**src/rtl/serial_bus_pkg.sv**
```systemverilog
// Shared definitions for the serial memory-link arbiter: FSM encodings,
// header bit layout and digit-count helpers.
package serial_bus_pkg;

    localparam logic [2:0] ST_IDLE  = 3'd0;
    localparam logic [2:0] ST_HDR   = 3'd1;
    localparam logic [2:0] ST_ADDR  = 3'd2;
    localparam logic [2:0] ST_WDATA = 3'd3;
    localparam logic [2:0] ST_WAIT  = 3'd4;
    localparam logic [2:0] ST_RDATA = 3'd5;

    // Header digit: start marker above the write flag, rest zero.
    localparam int HDR_START_BIT = 1;
    localparam int HDR_WRITE_BIT = 0;

    localparam int DEF_A = 16 / 2;
    localparam int DEF_D = 16 / 2;

    function automatic int num_digits(input int bits, input int io);
        return bits / io;
    endfunction

    function automatic int cnt_width(input int a, input int d);
        int m;
        m = (a > d) ? a : d;
        return (m > 1) ? $clog2(m) : 1;
    endfunction

endpackage

```
**src/rtl/bus_serdes.sv**
```systemverilog
// Shift register with parallel load, LSB-first digit shift-out and
// MSB-side digit shift-in; shared by the address and data phases.
module bus_serdes #(
    parameter int WIDTH   = 16,
    parameter int IO_BITS = 2
) (
    input  logic               clk,
    input  logic               reset,
    input  logic               load,
    input  logic [WIDTH-1:0]   load_val,
    input  logic               shift_out,
    input  logic               shift_in,
    input  logic [IO_BITS-1:0] din,
    output logic [IO_BITS-1:0] dout,
    output logic [WIDTH-1:0]   q
);

    always_ff @(posedge clk) begin
        if (reset)
            q <= '0;
        else if (load)
            q <= load_val;
        else if (shift_out)
            q <= {{IO_BITS{1'b0}}, q[WIDTH-1:IO_BITS]};
        else if (shift_in)
            q <= {din, q[WIDTH-1:IO_BITS]};
    end

    assign dout = q[IO_BITS-1:0];

endmodule

```
**src/rtl/serial_bus_arbiter.sv**
```systemverilog
// Round-robin sharing of the narrow serial memory link between the CPU port
// and the loader/debug port; serializes header/address/wdata, deserializes reads.
module serial_bus_arbiter
    import serial_bus_pkg::*;
#(
    parameter int IO_BITS   = 2,
    parameter int ADDR_BITS = 16,
    parameter int DATA_BITS = 16,
    parameter int TIMEOUT   = 64
) (
    input  logic                   clk,
    input  logic                   reset,
    input  logic [1:0]             req_valid,
    input  logic [1:0]             req_write,
    input  logic [2*ADDR_BITS-1:0] req_addr,
    input  logic [2*DATA_BITS-1:0] req_wdata,
    output logic [1:0]             req_ready,
    output logic                   resp_valid,
    output logic                   resp_id,
    output logic [DATA_BITS-1:0]   resp_rdata,
    output logic                   resp_err,
    output logic [IO_BITS-1:0]     tx_pins,
    input  logic [IO_BITS-1:0]     rx_pins,
    output logic                   busy
);

    localparam int A  = num_digits(ADDR_BITS, IO_BITS);
    localparam int D  = num_digits(DATA_BITS, IO_BITS);
    localparam int CW = cnt_width(A, D);
    localparam int TW = $clog2(TIMEOUT + 1);
    localparam logic [CW-1:0] A_LAST = CW'(A - 1);
    localparam logic [CW-1:0] D_LAST = CW'(D - 1);
    localparam logic [TW-1:0] T_LAST = TW'(TIMEOUT - 1);

    logic [2:0]           state;
    logic [CW-1:0]        cnt;
    logic [TW-1:0]        tcnt;
    logic                 last_grant, cur_write, cur_id;
    logic                 winner, accept;
    logic [IO_BITS-1:0]   hdr, addr_digit, data_digit;
    logic [DATA_BITS-1:0] data_q, rdata_next;
    logic [ADDR_BITS-1:0] unused_addr_q;
    logic [IO_BITS-1:0]   unused_data_dout;
    logic                 addr_shift, data_shift_out, data_shift_in;

    always_comb begin
        // On a tie, the requester that did not win last time goes first.
        winner    = (&req_valid) ? ~last_grant : req_valid[1];
        accept    = (state == ST_IDLE) && (|req_valid);
        req_ready = '0;
        if (accept)
            req_ready[winner] = 1'b1;
        hdr                = '0;
        hdr[HDR_START_BIT] = 1'b1;
        hdr[HDR_WRITE_BIT] = req_write[winner];
    end

    // tx_pins is loaded one cycle ahead, so the serdes shifts while the
    // previous digit is on the pins.
    assign addr_shift     = (state == ST_HDR) || (state == ST_ADDR);
    assign data_shift_out = (state == ST_WDATA) ||
                            ((state == ST_ADDR) && (cnt == A_LAST) && cur_write);
    assign data_shift_in  = (state == ST_RDATA);
    assign data_digit     = data_q[IO_BITS-1:0];
    assign rdata_next     = {rx_pins, data_q[DATA_BITS-1:IO_BITS]};
    assign busy           = (state != ST_IDLE);

    bus_serdes #(.WIDTH(ADDR_BITS), .IO_BITS(IO_BITS)) u_addr_sr (
        .clk      (clk),
        .reset    (reset),
        .load     (accept),
        .load_val (req_addr[winner*ADDR_BITS +: ADDR_BITS]),
        .shift_out(addr_shift),
        .shift_in (1'b0),
        .din      ('0),
        .dout     (addr_digit),
        .q        (unused_addr_q)
    );

    bus_serdes #(.WIDTH(DATA_BITS), .IO_BITS(IO_BITS)) u_data_sr (
        .clk      (clk),
        .reset    (reset),
        .load     (accept),
        .load_val (req_wdata[winner*DATA_BITS +: DATA_BITS]),
        .shift_out(data_shift_out),
        .shift_in (data_shift_in),
        .din      (rx_pins),
        .dout     (unused_data_dout),
        .q        (data_q)
    );

    always_ff @(posedge clk) begin
        if (reset) begin
            state      <= ST_IDLE;
            cnt        <= '0;
            tcnt       <= '0;
            last_grant <= 1'b1;
            cur_write  <= 1'b0;
            cur_id     <= 1'b0;
            tx_pins    <= '0;
            resp_valid <= 1'b0;
            resp_id    <= 1'b0;
            resp_rdata <= '0;
            resp_err   <= 1'b0;
        end else begin
            resp_valid <= 1'b0;
            case (state)
                ST_IDLE: begin
                    if (accept) begin
                        state      <= ST_HDR;
                        cur_write  <= req_write[winner];
                        cur_id     <= winner;
                        last_grant <= winner;
                        tx_pins    <= hdr;
                        cnt        <= '0;
                        tcnt       <= '0;
                    end
                end
                ST_HDR: begin
                    state   <= ST_ADDR;
                    tx_pins <= addr_digit;
                end
                ST_ADDR: begin
                    if (cnt == A_LAST) begin
                        cnt <= '0;
                        if (cur_write) begin
                            state   <= ST_WDATA;
                            tx_pins <= data_digit;
                        end else begin
                            state   <= ST_WAIT;
                            tx_pins <= '0;
                        end
                    end else begin
                        cnt     <= cnt + CW'(1);
                        tx_pins <= addr_digit;
                    end
                end
                ST_WDATA: begin
                    if (cnt == D_LAST) begin
                        cnt        <= '0;
                        state      <= ST_IDLE;
                        tx_pins    <= '0;
                        resp_valid <= 1'b1;
                        resp_id    <= cur_id;
                        resp_rdata <= '0;
                        resp_err   <= 1'b0;
                    end else begin
                        cnt     <= cnt + CW'(1);
                        tx_pins <= data_digit;
                    end
                end
                ST_WAIT: begin
                    if (rx_pins[0]) begin
                        state <= ST_RDATA;
                    end else if (tcnt == T_LAST) begin
                        state      <= ST_IDLE;
                        resp_valid <= 1'b1;
                        resp_id    <= cur_id;
                        resp_rdata <= '0;
                        resp_err   <= 1'b1;
                    end else begin
                        tcnt <= tcnt + TW'(1);
                    end
                end
                ST_RDATA: begin
                    if (cnt == D_LAST) begin
                        cnt        <= '0;
                        state      <= ST_IDLE;
                        resp_valid <= 1'b1;
                        resp_id    <= cur_id;
                        resp_rdata <= rdata_next;
                        resp_err   <= 1'b0;
                    end else begin
                        cnt <= cnt + CW'(1);
                    end
                end
                default: state <= ST_IDLE;
            endcase
        end
    end

endmodule

```
**config.mk**
```make
export PLATFORM = asap7
export DESIGN_NAME = serial_bus_arbiter
export DESIGN_NICKNAME = d
export VERILOG_FILES = /design/src/rtl/serial_bus_pkg.sv /design/src/rtl/bus_serdes.sv /design/src/rtl/serial_bus_arbiter.sv
export SDC_FILE = /design/constraint.sdc
export NUM_CORES = 1
export LEC_CHECK = 0
export BUFFER_PORTS_ARGS = -buffer_cell BUFx2_ASAP7_75t_R
export CORE_MARGIN = 1
export CORE_UTILIZATION = 51
export CORNER = TC
export CTS_BUF_LIST = BUFx4_ASAP7_75t_R
export DETAILED_ROUTE_END_ITERATION = 7
export PLACE_DENSITY = 0.78
export SLEW_MARGIN = 15
export SYNTH_ARGS = -nofsm -noshare
export SYNTH_HDL_FRONTEND = slang
export SYNTH_SLANG_ARGS = --single-unit
```
**constraint.sdc**
```tcl
# times in ps, capacitances in fF
create_clock -name clk -period 290 [get_ports clk]
set_input_delay 58 -clock clk [delete_from_list [all_inputs] [get_ports clk]]
set_output_delay 58 -clock clk [all_outputs]
set_load 5 [all_outputs]
```
**asap7_excerpts/config.mk**
```make
# Excerpt of asap7/config.mk
# The design's config.mk overrides what is set with ?=.
export DONT_USE_CELLS          = *x1p*_ASAP7* *xp*_ASAP7*
export DONT_USE_CELLS          += SDF* ICG*
export IO_PLACER_H             ?= M4
export IO_PLACER_V             ?= M5
export PLACE_DENSITY ?= 0.60
export MIN_ROUTING_LAYER       ?= M2
export MIN_CLK_ROUTING_LAYER   ?= M4
export MAX_ROUTING_LAYER       ?= M7
```
**asap7_excerpts/tech.lef**
```lef
# Excerpt of asap7/lef/asap7_tech_1x_201209.lef
LAYER M2
  TYPE ROUTING ;
  DIRECTION HORIZONTAL ;
  WIDTH 0.018 ;
  PITCH 0.045 0.036 ;
END M2
LAYER M3
  TYPE ROUTING ;
  DIRECTION VERTICAL ;
  PITCH 0.036 ;
  WIDTH 0.018 ;
END M3
LAYER M4
  TYPE ROUTING ;
  DIRECTION HORIZONTAL ;
  PITCH 0.048 ;
  WIDTH 0.024 ;
END M4
LAYER M5
  TYPE ROUTING ;
  DIRECTION VERTICAL ;
  PITCH 0.048 ;
  WIDTH 0.024 ;
END M5
LAYER M6
  TYPE ROUTING ;
  DIRECTION HORIZONTAL ;
  PITCH 0.064 ;
  WIDTH 0.032 ;
END M6
LAYER M7
  TYPE ROUTING ;
  DIRECTION VERTICAL ;
  PITCH 0.064 ;
  WIDTH 0.032 ;
  TYPE ROUTING ;
  DIRECTION VERTICAL ;
END M7
# Excerpt of asap7/lef/asap7sc7p5t_28_R_1x_220121a.lef
SITE asap7sc7p5t
  CLASS CORE ;
  SIZE 0.054 BY 0.270 ;
END asap7sc7p5t
```
**asap7_excerpts/setRC.tcl**
```tcl
# Excerpt of asap7/setRC.tcl
# kohm/um and fF/um, for estimates until the routed wires are extracted.
set_layer_rc -layer M2 -resistance 4.62311E-02 -capacitance 1.84542E-01
set_layer_rc -layer M3 -resistance 3.63251E-02 -capacitance 1.53955E-01
set_layer_rc -layer M4 -resistance 2.03083E-02 -capacitance 1.89434E-01
set_layer_rc -layer M5 -resistance 1.93005E-02 -capacitance 1.71593E-01
set_layer_rc -layer M6 -resistance 1.18619E-02 -capacitance 1.76146E-01
set_layer_rc -layer M7 -resistance 1.25311E-02 -capacitance 1.47030E-01
set_wire_rc -signal -resistance 3.23151E-02 -capacitance 1.73323E-01
set_wire_rc -clock -resistance 5.13971E-02 -capacitance 1.44549E-01
```
**asap7_excerpts/cells.lib**
```liberty
/* Excerpt of the cell library that the flow read, with its values unchanged. Cells: for some kinds
   of gate, the type with the most total area after synthesis of the first run. Some cells of the
   worst setup path after layout of the first run are included. Delay tables are given for some arcs
   of that path, cut to the rows and columns near its slews and loads. Where several tables fit an
   arc's edges, the slowest sets its delay; tables that set no delay on this path are left out. All
   files have the units and conditions of the first. Other cells, attributes and tables are omitted.
   */
/* asap7/lib/NLDM/asap7sc7p5t_AO_RVT_TT_nldm_211120.lib.gz */
library (asap7sc7p5t_AO_RVT_TT_nldm_211120) {
  delay_model : table_lookup;
  capacitive_load_unit (1,ff);
  leakage_power_unit : "1pW";
  time_unit : "1ps";
  voltage_unit : "1V";
  input_threshold_pct_fall : 50;
  input_threshold_pct_rise : 50;
  nom_temperature : 25;
  nom_voltage : 0.7;
  output_threshold_pct_fall : 50;
  output_threshold_pct_rise : 50;
  slew_lower_threshold_pct_fall : 10;
  slew_lower_threshold_pct_rise : 10;
  slew_upper_threshold_pct_fall : 90;
  slew_upper_threshold_pct_rise : 90;
  operating_conditions (PVT_0P7V_25C) {
    process : 1;
    temperature : 25;
    voltage : 0.7;
  }
  lu_table_template (delay_template_7x7_x1) {
    variable_1 : input_net_transition;
    variable_2 : total_output_net_capacitance;
  }
  cell (AO222x2_ASAP7_75t_R) {
    area : 0.17496;
    leakage_power () {
      value : 205.099;
    }
    pin (Y) {
      direction : output;
      function : "(A1 * A2) + (B1 * B2) + (C1 * C2)";
      max_capacitance : 92.16;
    }
    pin (A1) {
      direction : input;
      capacitance : 0.547959;
      rise_capacitance : 0.540763;
      fall_capacitance : 0.547959;
    }
    pin (A2) {
      direction : input;
      capacitance : 0.514666;
      rise_capacitance : 0.51466;
      fall_capacitance : 0.514666;
    }
    pin (B1) {
      direction : input;
      capacitance : 0.544398;
      rise_capacitance : 0.537763;
      fall_capacitance : 0.544398;
    }
    pin (B2) {
      direction : input;
      capacitance : 0.499046;
      rise_capacitance : 0.499046;
      fall_capacitance : 0.497786;
    }
    pin (C1) {
      direction : input;
      capacitance : 0.589144;
      rise_capacitance : 0.589144;
      fall_capacitance : 0.588244;
    }
    pin (C2) {
      direction : input;
      capacitance : 0.545787;
      rise_capacitance : 0.545787;
      fall_capacitance : 0.538596;
    }
  }
  cell (AOI211x1_ASAP7_75t_R) {
    area : 0.17496;
    pin (Y) {
      direction : output;
      function : "(!A1 * !B * !C) + (!A2 * !B * !C)";
      max_capacitance : 46.08;
      timing () {
        related_pin : "C";
        timing_sense : negative_unate;
        timing_type : combinational;
        when : "(!A1 * A2 * !B)";
        cell_rise (delay_template_7x7_x1) {
          index_1 ("5, 10, 20");
          index_2 ("0.72, 1.44, 2.88, 5.76");
          values ( \
            "12.1539, 16.4397, 24.8735, 41.5885", \
            "13.4373, 17.7843, 26.2581, 42.9843", \
            "16.3941, 20.7176, 29.0592, 45.8509" \
          );
        }
      }
    }
    pin (A1) {
      direction : input;
      capacitance : 0.821352;
      rise_capacitance : 0.813361;
      fall_capacitance : 0.821352;
    }
    pin (A2) {
      direction : input;
      capacitance : 0.905058;
      rise_capacitance : 0.889274;
      fall_capacitance : 0.905058;
    }
    pin (B) {
      direction : input;
      capacitance : 0.880672;
      rise_capacitance : 0.866963;
      fall_capacitance : 0.880672;
    }
    pin (C) {
      direction : input;
      capacitance : 0.96419;
      rise_capacitance : 0.96419;
      fall_capacitance : 0.96351;
    }
  }
}
/* asap7/lib/NLDM/asap7sc7p5t_INVBUF_RVT_TT_nldm_220122.lib.gz */
library (asap7sc7p5t_INVBUF_RVT_TT_nldm_211120) {
  lu_table_template (delay_template_7x7_x1) {
    variable_1 : input_net_transition;
    variable_2 : total_output_net_capacitance;
  }
  cell (BUFx6f_ASAP7_75t_R) {
    area : 0.1458;
    pin (Y) {
      direction : output;
      function : "A";
      max_capacitance : 184.32;
      timing () {
        related_pin : "A";
        timing_sense : positive_unate;
        timing_type : combinational;
        cell_rise (delay_template_7x7_x1) {
          index_1 ("5, 10, 20, 40");
          index_2 ("2.88, 5.76");
          values ( \
            "14.6889, 17.1104", \
            "16.4199, 18.8364", \
            "19.7255, 22.1322", \
            "24.7103, 27.1907" \
          );
        }
      }
    }
    pin (A) {
      direction : input;
      capacitance : 1.20287;
      rise_capacitance : 1.20169;
      fall_capacitance : 1.20287;
    }
  }
  cell (INVx4_ASAP7_75t_R) {
    area : 0.08748;
    pin (Y) {
      direction : output;
      function : "!A";
      max_capacitance : 184.32;
      timing () {
        related_pin : "A";
        timing_sense : negative_unate;
        timing_type : combinational;
        cell_fall (delay_template_7x7_x1) {
          index_1 ("10, 20, 40");
          index_2 ("2.88, 5.76");
          values ( \
            "7.3937, 9.92727", \
            "9.68742, 13.0611", \
            "12.6876, 17.405" \
          );
        }
      }
    }
    pin (A) {
      direction : input;
      capacitance : 2.33645;
      rise_capacitance : 2.3361;
      fall_capacitance : 2.33645;
    }
  }
}
/* asap7/lib/NLDM/asap7sc7p5t_OA_RVT_TT_nldm_211120.lib.gz */
library (asap7sc7p5t_OA_RVT_TT_nldm_211120) {
  cell (OA211x2_ASAP7_75t_R) {
    area : 0.11664;
    leakage_power () {
      value : 158.446;
    }
    pin (Y) {
      direction : output;
      function : "(A1 * B * C) + (A2 * B * C)";
      max_capacitance : 92.16;
    }
    pin (A1) {
      direction : input;
      capacitance : 0.488092;
      rise_capacitance : 0.483123;
      fall_capacitance : 0.488092;
    }
    pin (A2) {
      direction : input;
      capacitance : 0.516908;
      rise_capacitance : 0.516651;
      fall_capacitance : 0.516908;
    }
    pin (B) {
      direction : input;
      capacitance : 0.393812;
      rise_capacitance : 0.393812;
      fall_capacitance : 0.387549;
    }
    pin (C) {
      direction : input;
      capacitance : 0.404454;
      rise_capacitance : 0.404454;
      fall_capacitance : 0.395856;
    }
  }
}
/* asap7/lib/NLDM/asap7sc7p5t_SEQ_RVT_TT_nldm_220123.lib */
library (asap7sc7p5t_SEQ_RVT_TT_nldm_220123) {
  lu_table_template (delay_template_7x7) {
    variable_1 : input_net_transition;
    variable_2 : total_output_net_capacitance;
  }
  cell (DFFHQNx1_ASAP7_75t_R) {
    area : 0.2916;
    leakage_power () {
      value : 229.737;
    }
    pin (QN) {
      direction : output;
      function : "IQN";
      max_capacitance : 46.08;
      timing () {
        related_pin : "CLK";
        timing_sense : non_unate;
        timing_type : rising_edge;
        cell_rise (delay_template_7x7) {
          index_1 ("10, 20, 40");
          index_2 ("0.72, 1.44, 2.88");
          values ( \
            "48.6113, 53.4897, 61.4278", \
            "51.8696, 56.7494, 64.6866", \
            "57.2704, 62.1524, 70.0953" \
          );
        }
      }
    }
    pin (CLK) {
      direction : input;
      capacitance : 0.474736;
      rise_capacitance : 0.474467;
      fall_capacitance : 0.474736;
    }
    pin (D) {
      direction : input;
      capacitance : 0.558822;
      rise_capacitance : 0.558822;
      fall_capacitance : 0.555706;
    }
    ff (IQN,IQNN) {
      clocked_on : "CLK";
      next_state : "!D";
    }
  }
}
/* asap7/lib/NLDM/asap7sc7p5t_SIMPLE_RVT_TT_nldm_211120.lib.gz */
library (asap7sc7p5t_SIMPLE_RVT_TT_nldm_211120) {
  lu_table_template (delay_template_7x7_x1) {
    variable_1 : input_net_transition;
    variable_2 : total_output_net_capacitance;
  }
  cell (AND3x4_ASAP7_75t_R) {
    area : 0.20412;
    pin (Y) {
      direction : output;
      function : "(A * B * C)";
      max_capacitance : 184.32;
      timing () {
        related_pin : "C";
        timing_sense : positive_unate;
        timing_type : combinational;
        cell_rise (delay_template_7x7_x1) {
          index_1 ("20, 40");
          index_2 ("2.88, 5.76");
          values ( \
            "31.2124, 35.4305", \
            "34.5504, 38.8005" \
          );
        }
      }
    }
    pin (A) {
      direction : input;
      capacitance : 0.994911;
      rise_capacitance : 0.993495;
      fall_capacitance : 0.994911;
    }
    pin (B) {
      direction : input;
      capacitance : 0.952843;
      rise_capacitance : 0.952843;
      fall_capacitance : 0.916372;
    }
    pin (C) {
      direction : input;
      capacitance : 0.984791;
      rise_capacitance : 0.984791;
      fall_capacitance : 0.947261;
    }
  }
  cell (NAND2x1_ASAP7_75t_R) {
    area : 0.08748;
    leakage_power () {
      value : 91.2355;
    }
    pin (Y) {
      direction : output;
      function : "(!A) + (!B)";
      max_capacitance : 46.08;
    }
    pin (A) {
      direction : input;
      capacitance : 0.990183;
      rise_capacitance : 0.990183;
      fall_capacitance : 0.953971;
    }
    pin (B) {
      direction : input;
      capacitance : 0.990331;
      rise_capacitance : 0.988843;
      fall_capacitance : 0.990331;
    }
  }
  cell (OR3x1_ASAP7_75t_R) {
    area : 0.08748;
    leakage_power () {
      value : 98.7865;
    }
    pin (Y) {
      direction : output;
      function : "(A) + (B) + (C)";
      max_capacitance : 46.08;
    }
    pin (A) {
      direction : input;
      capacitance : 0.591509;
      rise_capacitance : 0.591509;
      fall_capacitance : 0.589412;
    }
    pin (B) {
      direction : input;
      capacitance : 0.553062;
      rise_capacitance : 0.541743;
      fall_capacitance : 0.553062;
    }
    pin (C) {
      direction : input;
      capacitance : 0.553348;
      rise_capacitance : 0.540973;
      fall_capacitance : 0.553348;
    }
  }
}
```
# The excerpt's cells in the synthesized netlist of the first run
# synth_cells_by_type
lib_cell	count	area_um2
DFFHQNx1	69	20.120
AO222x2	29	5.074
OA211x2	38	4.432
NAND2x1	45	3.937
OR3x1	39	3.412
AOI211x1	4	0.700
BUFx6f	3	0.437
AND3x4	1	0.204
INVx4	1	0.087
types not in the excerpt (31)	195	16.563
total	424	54.967

# Worst setup path after layout of the first run, arc by arc
# Loads are pin plus wire capacitance. Wire resistance can move a delay away from a plain table lookup.
# layout_path_start
path_type	register to output
launch_clk_at_ps	61.5
# layout_path_arcs
lib_cell	pins	edge_in_out	wire_delay_in_ps	input_slew_ps	load_fF	arc_delay_ps
DFFHQNx1	CLK -> QN	rise -> rise	0.0	22.7	2.28	61.9
AND3x4	C -> Y	rise -> rise	0.4	32.5	3.41	34.0
INVx4	A -> Y	rise -> fall	0.4	16.0	2.87	8.7
AOI211x1	C -> Y	fall -> rise	0.2	9.0	1.98	20.7
BUFx6f	A -> Y	rise -> rise	0.1	37.4	2.66	23.8
BUFx6f	A -> Y	rise -> rise	0.6	9.4	5.22	18.0
# layout_path_end
arrival_time_ps	230.7
t_required_ps	232.0
path_slack_ps	1.3

==> flow_metrics.tcl, run 1 <==
set metrics [dict create \
    outcome "finished clean" \
    final.setup.tns_ps 0 \
    cp.arrival_ps 231 \
    drive_above_1_share_pct 48.9 \
    finalNonFillerCells 624 \
    finalNetCount 615 \
    syn-cell-area_um2 55.0 \
    finalCoreUtilization_pct 63.3 \
    cp_data_required_time_ps 232 \
    postPlaceCellArea_um2 64.4 \
    gp_congestion 0.573 \
    cp.depth 5 \
    place_inst 596 \
    setup_violations 0 \
    cts_tree "built" \
    yosysSeqAreaShare_pct 36.6 \
    vias 4378 \
    fmax_mhz 3460 \
    drt_pass1_iterations 4 \
    power_density_nw_per_um2 21200 \
    grt_use_total_pct 9.45 \
    slew-limit-headroom_pct 73.2 \
    cp_slowest_cell "DFFHQNx1" \
    rows 38 \
    cts-htree-levels 3 \
    multiInputGateArea_um2 29.2 \
    avgRoutedWirePerCell_um 1.87 \
    reg2reg_depth 7 \
    path_buf_inv 3 \
    peakVddDrop_v 0.00772 \
    io_buffer_count 95 \
    maxCapViolCount 0 \
    rsz0062_at_grt "true" \
    dpl.hpwl_um 865 \
    crit_top_cell "BUFx6f" \
    start_util_pct 51.9 \
    yosys_register_bits 69 \
    seq_area_um2 20.1 \
    fillers 579 \
    cp-end-kind "output pin" \
    tightest_slew_ps 85.6 \
    clkTransAtPathRegs_ps 23 \
    seq_power_share_pct 34.9 \
    start_kind "register" \
    synth_area_per_cell_um2 0.130 \
    path_max_fanout 3 \
    postRouteAntennaNets 0 \
    clock_power_share_pct 11.5 \
    startpoint "state[0]" \
    power_mw 1.42 \
    finalClockSkew_ps 3.66 \
    netlist_instances 424 \
    ctsLongestPathBuffers 2 \
    hold_slack_ps 16.4 \
    critPathMaxStageDelay_ps 62 \
    dp_slack_ps 7.74 \
    critical_path.endpoint "req_ready[0]" \
    switchingPower_mw 0.540 \
    cpLargestDelayFamily "flip-flops" \
    reg2reg_from "state[0]" \
    clk_latency_ps 62 \
    path_cells "AND3x4 -> INVx4 -> AOI211x1 -> BUFx6f -> BUFx6f" \
    synth_async_sr_flop_share_pct 0 \
    ioPinCount 96 \
    worstReg2RegEnd "u_data_sr.q[10]" \
    netSwitchingFraction_pct 38.1 \
    dieHeight_um 12.4 \
    via_per_inst 7.02 \
    yosys_warnings 1 \
    n_antenna_cell 0 \
    p_int_mw 0.879 \
    cts.hold.buffers_added 0 \
    grt_pass1_vias 4250 \
    core_um2 106 \
    die_area_um2 153 \
    slew_violations 0 \
    fin_crit_sh_pct 99.5 \
    ys_types 40 \
    rrSetupSlack_ps 8 \
    route.detailed.drc 0 \
    clock-sinks 69 \
    min_path_type "in -> reg" \
    worst-setup-path-type "reg -> out" \
    area_growth_pct 21.9 \
    wl_um 1170 \
    cts_buffers 9 \
    finalHoldViolations 0 \
    synth_ff_type "DFFHQNx1" \
    p_leak_nw 60.4 \
    syn-num-nets 496 \
    grt_max_degree 32 \
    root_buffer "BUFx4" \
    comb_power_share_pct 53.6 \
    die_x_um 12.4 \
    grt_pass1_wl_um 1880 \
    grt_overflow_total 0 \
    first_iter_violations 143 \
    setup_slack_ps 1.34 \
    fin_area_um2 67.0 \
    period_needed_ps 289 \
]
[cells by family (layout without fill, tap and decap cells)]
family	Yosys count	after routing	share of synthesized area (%)
AND/OR/NAND/NOR	142	142	24.8
AO/OA/AOI/OAI	115	115	27.2
buffers and inverters	94	218	10.3
flip-flops	69	69	36.6
XOR/XNOR	4	4	1.17
[area by class of cell]
class | instances | share of cell area, %
multi-input combinational | 261 | 43.6
sequential | 69 | 30.0
timing repair buffer | 138 | 16.8
inverter | 64 | 4.26
tap | 76 | 3.31
clock buffer | 9 | 1.37
clock inverter | 7 | 0.653
[worst min-delay path by stage]
stage | from | endpoint | slack (ps) | depth (start not counted)
after floorplan | resp_err | resp_err | 57 | 1
after global placement | resp_err | resp_err | 59 | 1
after detailed placement | resp_err | resp_err | 59 | 1
after CTS | reset | cnt[2] | 15 | 2
after global routing | reset | cnt[2] | 15 | 2
final | reset | cnt[1] | 16 | 2
[cell usage after synthesis (7+ instances only)]
library cell | number | area [µm²]
AND2x2 | 10 | 0.875
AO21x1 | 18 | 1.57
AO222x2 | 29 | 5.07
BUFx2 | 17 | 1.24
BUFx3 | 7 | 0.612
DFFHQNx1 | 69 | 20.1
INVx1 | 62 | 2.71
NAND2x1 | 45 | 3.94
NAND2x2 | 8 | 1.17
NOR2x1 | 10 | 0.875
OA211x2 | 38 | 4.43
OA21x2 | 11 | 1.12
OR3x1 | 39 | 3.41
[placed cells by master, fill, tap and decap left out, types with 3 or more instances in the layout]
cell type  Yosys  layout
AND2x2        10      10
AND2x4         3       3
AND3x1         6       6
AND4x1         3       3
AO21x1        18      18
AO222x2       29      29
AOI211x1       4       4
AOI21x1        4       4
BUFx2         17      94
BUFx3          7      36
BUFx4          0       9
BUFx6f         3       6
DFFHQNx1      69      68
INVx1         62      62
INVx2          1       7
NAND2x1       45      45
NAND2x2        8       8
NOR2x1        10      10
OA211x2       38      38
OA21x2        11      11
OAI21x1        3       3
OR2x2          5       5
OR3x1         39      39
OR4x1          4       4
XNOR2x2        3       3
[power groups by stage]
stage / clock, mW / sequential (mW) / combinational, mW
final: 0.164 / 0.495 / 0.760
after CTS: 0.166 / 0.494 / 0.742
after floorplan: 0 / 0.496 / 0.619
after global routing: 0.174 / 0.500 / 0.795
after detailed placement: 0 / 0.510 / 0.713
after global placement: 0 / 0.510 / 0.704
[sequential cells by signal, indices dropped and copies added, names as in the netlist]
| signal | cells |
|---|---|
| resp_rdata | 16 |
| u_addr_sr.q | 16 |
| u_data_sr.q | 16 |
| tcnt | 7 |
| cnt | 3 |
| state | 3 |
| tx_pins | 2 |
| cur_id | 1 |
| cur_write | 1 |
| last_grant | 1 |
| resp_err | 1 |
| resp_id | 1 |
| resp_valid | 1 |
[what timing repair did]
action                     4_1_cts  5_1_grt
setup endpoints to repair        2       25
setup buffers                    6        4
pin swaps                        2        8
gates cloned                     1        1
resized for setup                4        5
[routing by layer]
metal	routed length (µm)	GRT usage, %
M3	545	18.0
M7	0	0
M6	0	0
M2	448	21.5
M4	122	3.13
M5	52	3.62
Power figures use the tool's default switching activity.
==> run 2: changes to the inputs <==
- CORE_ASPECT_RATIO: unset -> 0.6
==> flow_metrics.tcl, run 2 (synthesis results as in run 1) <==
set metrics [dict create \
    outcome "finished, violations left" \
    violations "setup timing" \
    cts_tree "built" \
    vias 4408 \
    fmax_mhz 3440 \
    clk_latency_ps 63 \
    cp_data_required_time_ps 232 \
    min_path_type "in -> reg" \
    dp_slack_ps 14.7 \
    drive_above_1_share_pct 48.5 \
    slew_violations 0 \
    drt_pass1_iterations 4 \
    grt_use_total_pct 9.85 \
    start_util_pct 52.6 \
    layout_common_cells "BUFx2, DFFHQNx1, INVx1" \
    reg2reg_from "state[1]" \
    cts.hold.buffers_added 0 \
    finalHoldViolations 0 \
    n_antenna_cell 0 \
    avgRoutedWirePerCell_um 2.03 \
    grt_pass1_wl_um 1960 \
    clkTransAtPathRegs_ps 23 \
    p_leak_nw 60.0 \
    setup_slack_ps -0.301 \
    clock-sinks 69 \
    tightest_slew_ps 83.5 \
    ctsLongestPathBuffers 2 \
    grt_max_degree 31 \
    path_max_fanout 3 \
    ioPinCount 96 \
    dieHeight_um 10.0 \
    rows 29 \
    first_iter_violations 162 \
    die_x_um 15.4 \
    fillers 547 \
    place_inst 576 \
    cts-htree-levels 3 \
    finalClockSkew_ps 4.35 \
    start_kind "register" \
    final_common_cell "BUFx2" \
    reg.largest.list "resp_rdata (16), u_addr_sr.q (16), u_data_sr.q (16)" \
    postRouteAntennaNets 0 \
    finalNonFillerCells 602 \
    setup_violations 1 \
    dpl.hpwl_um 909 \
    cts_buffers 9 \
    gp_congestion 0.551 \
    period_needed_ps 290 \
    grt_overflow_total 0 \
    root_buffer "BUFx4" \
    rsz0062_at_grt "true" \
    grt_pass1_vias 4135 \
    finalNetCount 611 \
    m4_length_um 148 \
    worst-setup-path-type "reg -> out" \
    core_um2 104 \
    peakVddDrop_v 0.00530 \
    top_layer "M5" \
    power_density_nw_per_um2 21600 \
    startpoint "state[0]" \
    die_area_um2 155 \
    hp-start "reset" \
    wl_um 1220 \
    dr_wl_m3_um 512 \
    cp-end-kind "output pin" \
    io_buffer_count 95 \
    cp.arrival_ps 232 \
    route.detailed.drc 0 \
    routedLengthm2_um 497 \
    via_per_inst 7.32 \
    maxCapViolCount 0 \
    area_growth_pct 20.6 \
    fin_crit_sh_pct 100 \
    slew-limit-headroom_pct 73.9 \
]
## run 2: stage by stage
step	cell area, µm²	utilization [%]	setup TNS (ps)	hold WS [ps]	power (mW)
finish	66.3	63.5	-0.301	24.4	1.43
global route	66.3	63.5	-15.7	21.9	1.48
CTS	66.1	63.3	0	22.2	1.42
detailed placement	63.6	60.9	0	61.5	1.23
global placement	63.6	60.9	0	59.7	1.22
floorplan	55.0	-	0	56.7	1.12
## run 2: worst max-delay path, stage by stage (launching register included)
cell and delay, ps:
DFFHQNx1 59, AND3x4 37, INVx4 10, NOR2x1 18
BUFx6f 23, BUFx3 22
## run 2: cell type report
type                       instances  area [µm²]  share of cell area (%)
clock inverter                     6       0.467                   0.704
clock buffer                      10        1.02                    1.54
timing repair buffer             134        10.8                    16.3
inverter                          64        2.86                    4.31
tap                               58        1.69                    2.55
multi-input combinational        261        29.3                    44.3
sequential                        69        20.1                    30.3
## run 2: what timing repair did
item | 4_1_cts | 5_1_grt
pin swaps | 2 | 0
setup buffers | 7 | 1
endpoints found under the hold margin | 0 | 0
gates resized for setup | 10 | 2
cloned | 2 | 0
setup endpoints to repair | 2 | 23
## run 2: worst paths after layout
kind | to | slack [ps] | cells past startpoint
worst max-delay path | req_ready[1] | -0.3 | 5
worst min-delay path | tcnt[0] | 24 | 2
worst max register to register | u_data_sr.q[9] | 9 | 9
worst min register to register | resp_err | 61 | 1
## run 2: where the power goes
| group | total [mW] | internal [mW] | switching (mW) |
|---|---|---|---|
| registers | 0.497 | 0.425 | 0.0721 |
| logic | 0.757 | 0.386 | 0.370 |
| clock network | 0.175 | 0.0703 | 0.105 |
| total | 1.43 | 0.882 | 0.547 |
## run 2: metal layers
| metal | GRT usage, % | vias up |
|---|---|---|
| M7 | 0 | - |
| M6 | 0 | 0 |
| M5 | 3.66 | 0 |
| M4 | 4.03 | 70 |
| M3 | 16.8 | 313 |
| M2 | 23.8 | 2283 |
| M1 | - | 1742 |
==> run 3: changes to the inputs <==
- CELL_PAD_IN_SITES_DETAIL_PLACEMENT: unset -> 1
- CELL_PAD_IN_SITES_GLOBAL_PLACEMENT: unset -> 2
- CORE_UTILIZATION: 51 -> 32
- PLACE_DENSITY: 0.78 -> 0.77
- TNS_END_PERCENT: unset -> 30
==> flow_metrics.tcl, run 3 (synthesis results as in run 1) <==
set metrics [dict create \
    final_common_cell "BUFx2" \
    p_leak_nw 60.2 \
    finalNonFillerCells 617 \
    fin_area_um2 66.8 \
    finalCoreUtilization_pct 39.7 \
    layout_common_cells "BUFx2, DFFHQNx1, INVx1" \
    outcome "finished, violations left" \
    grt_max_degree 32 \
    postRouteAntennaNets 0 \
    hp-start "rx_pins[1]" \
    die_x_um 18.9 \
    avgRoutedWirePerCell_um 2.28 \
    clock-sinks 69 \
    m4_length_um 140 \
    power_density_nw_per_um2 21600 \
    cts-htree-levels 3 \
    path_max_fanout 3 \
    min_to "resp_rdata[15]" \
    cts.hold.buffers_added 0 \
    dpl.hpwl_um 1090 \
    grt_use_total_pct 7.49 \
    n_antenna_cell 0 \
    worst-setup-path-type "reg -> out" \
    cp_data_required_time_ps 232 \
    rsz0062_at_grt "true" \
    slew_violations 0 \
    start_util_pct 32.7 \
    clkTransAtPathRegs_ps 25 \
    routedLengthm2_um 647 \
    vias 4358 \
    min_path_type "in -> reg" \
    drt_pass1_iterations 3 \
    dp_slack_ps 13.0 \
    io_buffer_count 95 \
    area_growth_pct 21.5 \
    slew-limit-headroom_pct 78.9 \
    gp_congestion 0.553 \
    final.setup.tns_ps -1.09 \
    rows 37 \
    min_path_cells 4 \
    finalNetCount 610 \
    ioPinCount 96 \
    die_area_um2 230 \
    grt_pass1_vias 4359 \
    maxCapViolCount 0 \
    start_kind "register" \
    reg2reg_from "state[1]" \
    place_inst 592 \
    cts_tree "built" \
    cp.arrival_ps 233 \
    violations "setup timing" \
    setup_violations 1 \
    ctsLongestPathBuffers 2 \
    dieHeight_um 12.2 \
    via_per_inst 7.06 \
    cts_buffers 9 \
    period_needed_ps 291 \
    fin_crit_sh_pct 100 \
    finalHoldViolations 0 \
    first_iter_violations 139 \
    clk_latency_ps 64 \
    peakVddDrop_v 0.00432 \
    grt_pass1_wl_um 2200 \
    finalClockSkew_ps 4.07 \
    tightest_slew_ps 67.4 \
    root_buffer "BUFx4" \
    drive_above_1_share_pct 48.3 \
    setup_slack_ps -1.09 \
    dr_wl_m3_um 570 \
    route.detailed.drc 0 \
    wl_um 1410 \
    worstReg2RegEnd "u_data_sr.q[8]" \
    reg.largest.list "resp_rdata (16), u_addr_sr.q (16), u_data_sr.q (16)" \
    rrSetupSlack_ps 5 \
    fmax_mhz 3440 \
    cp-end-kind "output pin" \
    reg2reg_depth 8 \
    grt_overflow_total 0 \
    core_um2 168 \
    fillers 1047 \
    postPlaceCellArea_um2 64.3 \
]
run 3: changes by cell type in the layout (fill, tap and decap cells not counted), sizes merged:
cell / delta
BUF: -2
INV: +1
run 3: area by class of cell:
class | count | area, µm² | share of cell area [%]
Multi-Input combinational cell | 261 | 29.2 | 43.7
Clock inverter | 7 | 0.627 | 0.939
Sequential cell | 69 | 20.1 | 30.1
Tap cell | 74 | 2.16 | 3.23
Inverter | 64 | 2.86 | 4.28
Timing Repair Buffer | 133 | 10.9 | 16.3
Clock buffer | 9 | 0.919 | 1.38
run 3: metal layers:
metal  global-route usage [%]  vias to the layer above  share of wire (%)
M1                          -                     1740                  -
M2                       18.6                     2317                 46
M3                       12.6                      247                 40
M4                       3.58                       54                9.9
M5                       2.16                        0                3.5
M6                          0                        0                  0
M7                          0                        -                  0
run 3: worst max-delay path, cell delays in order (launching register included):
cell and delay (ps):
DFFHQNx1 60, AND3x4 34, INVx4 9, AOI211x1 21, BUFx6f 24, BUFx6f 18
run 3: report_power, final:
| group | total, mW | switching, mW | internal, mW |
|---|---|---|---|
| Sequential | 0.494 | 0.0691 | 0.425 |
| Combinational | 0.764 | 0.378 | 0.386 |
| Clock | 0.185 | 0.116 | 0.0683 |
run 3: how the worst max path moves through the flow:
stage	start	to	slack [ps]	cells after the start
after floorplan	tcnt[0]	resp_rdata[10]	0.08	7
after global placement	state[1]	u_data_sr.q[9]	12	7
after detailed placement	req_valid[1]	u_addr_sr.q[14]	13	7
after CTS	state[0]	req_ready[0]	-2	5
after global routing	state[0]	req_ready[0]	-12	5
final	state[0]	req_ready[0]	-1	5
run 3: what timing repair did:
item,4_1_cts,5_1_grt
hold endpoints to repair,0,0
setup endpoints to repair,2,17
pin swaps,2,2
setup buffers,7,1
gates cloned,0,1
gates resized for setup,8,0
run 3: metrics by stage:
step / power [mW] / hold slack [ps]
floorplan: 1.12 / 56.7
global placement: 1.23 / 60.4
detailed placement: 1.24 / 61.5
CTS: 1.44 / 25.5
global route: 1.50 / 23.6
finish: 1.44 / 26.9
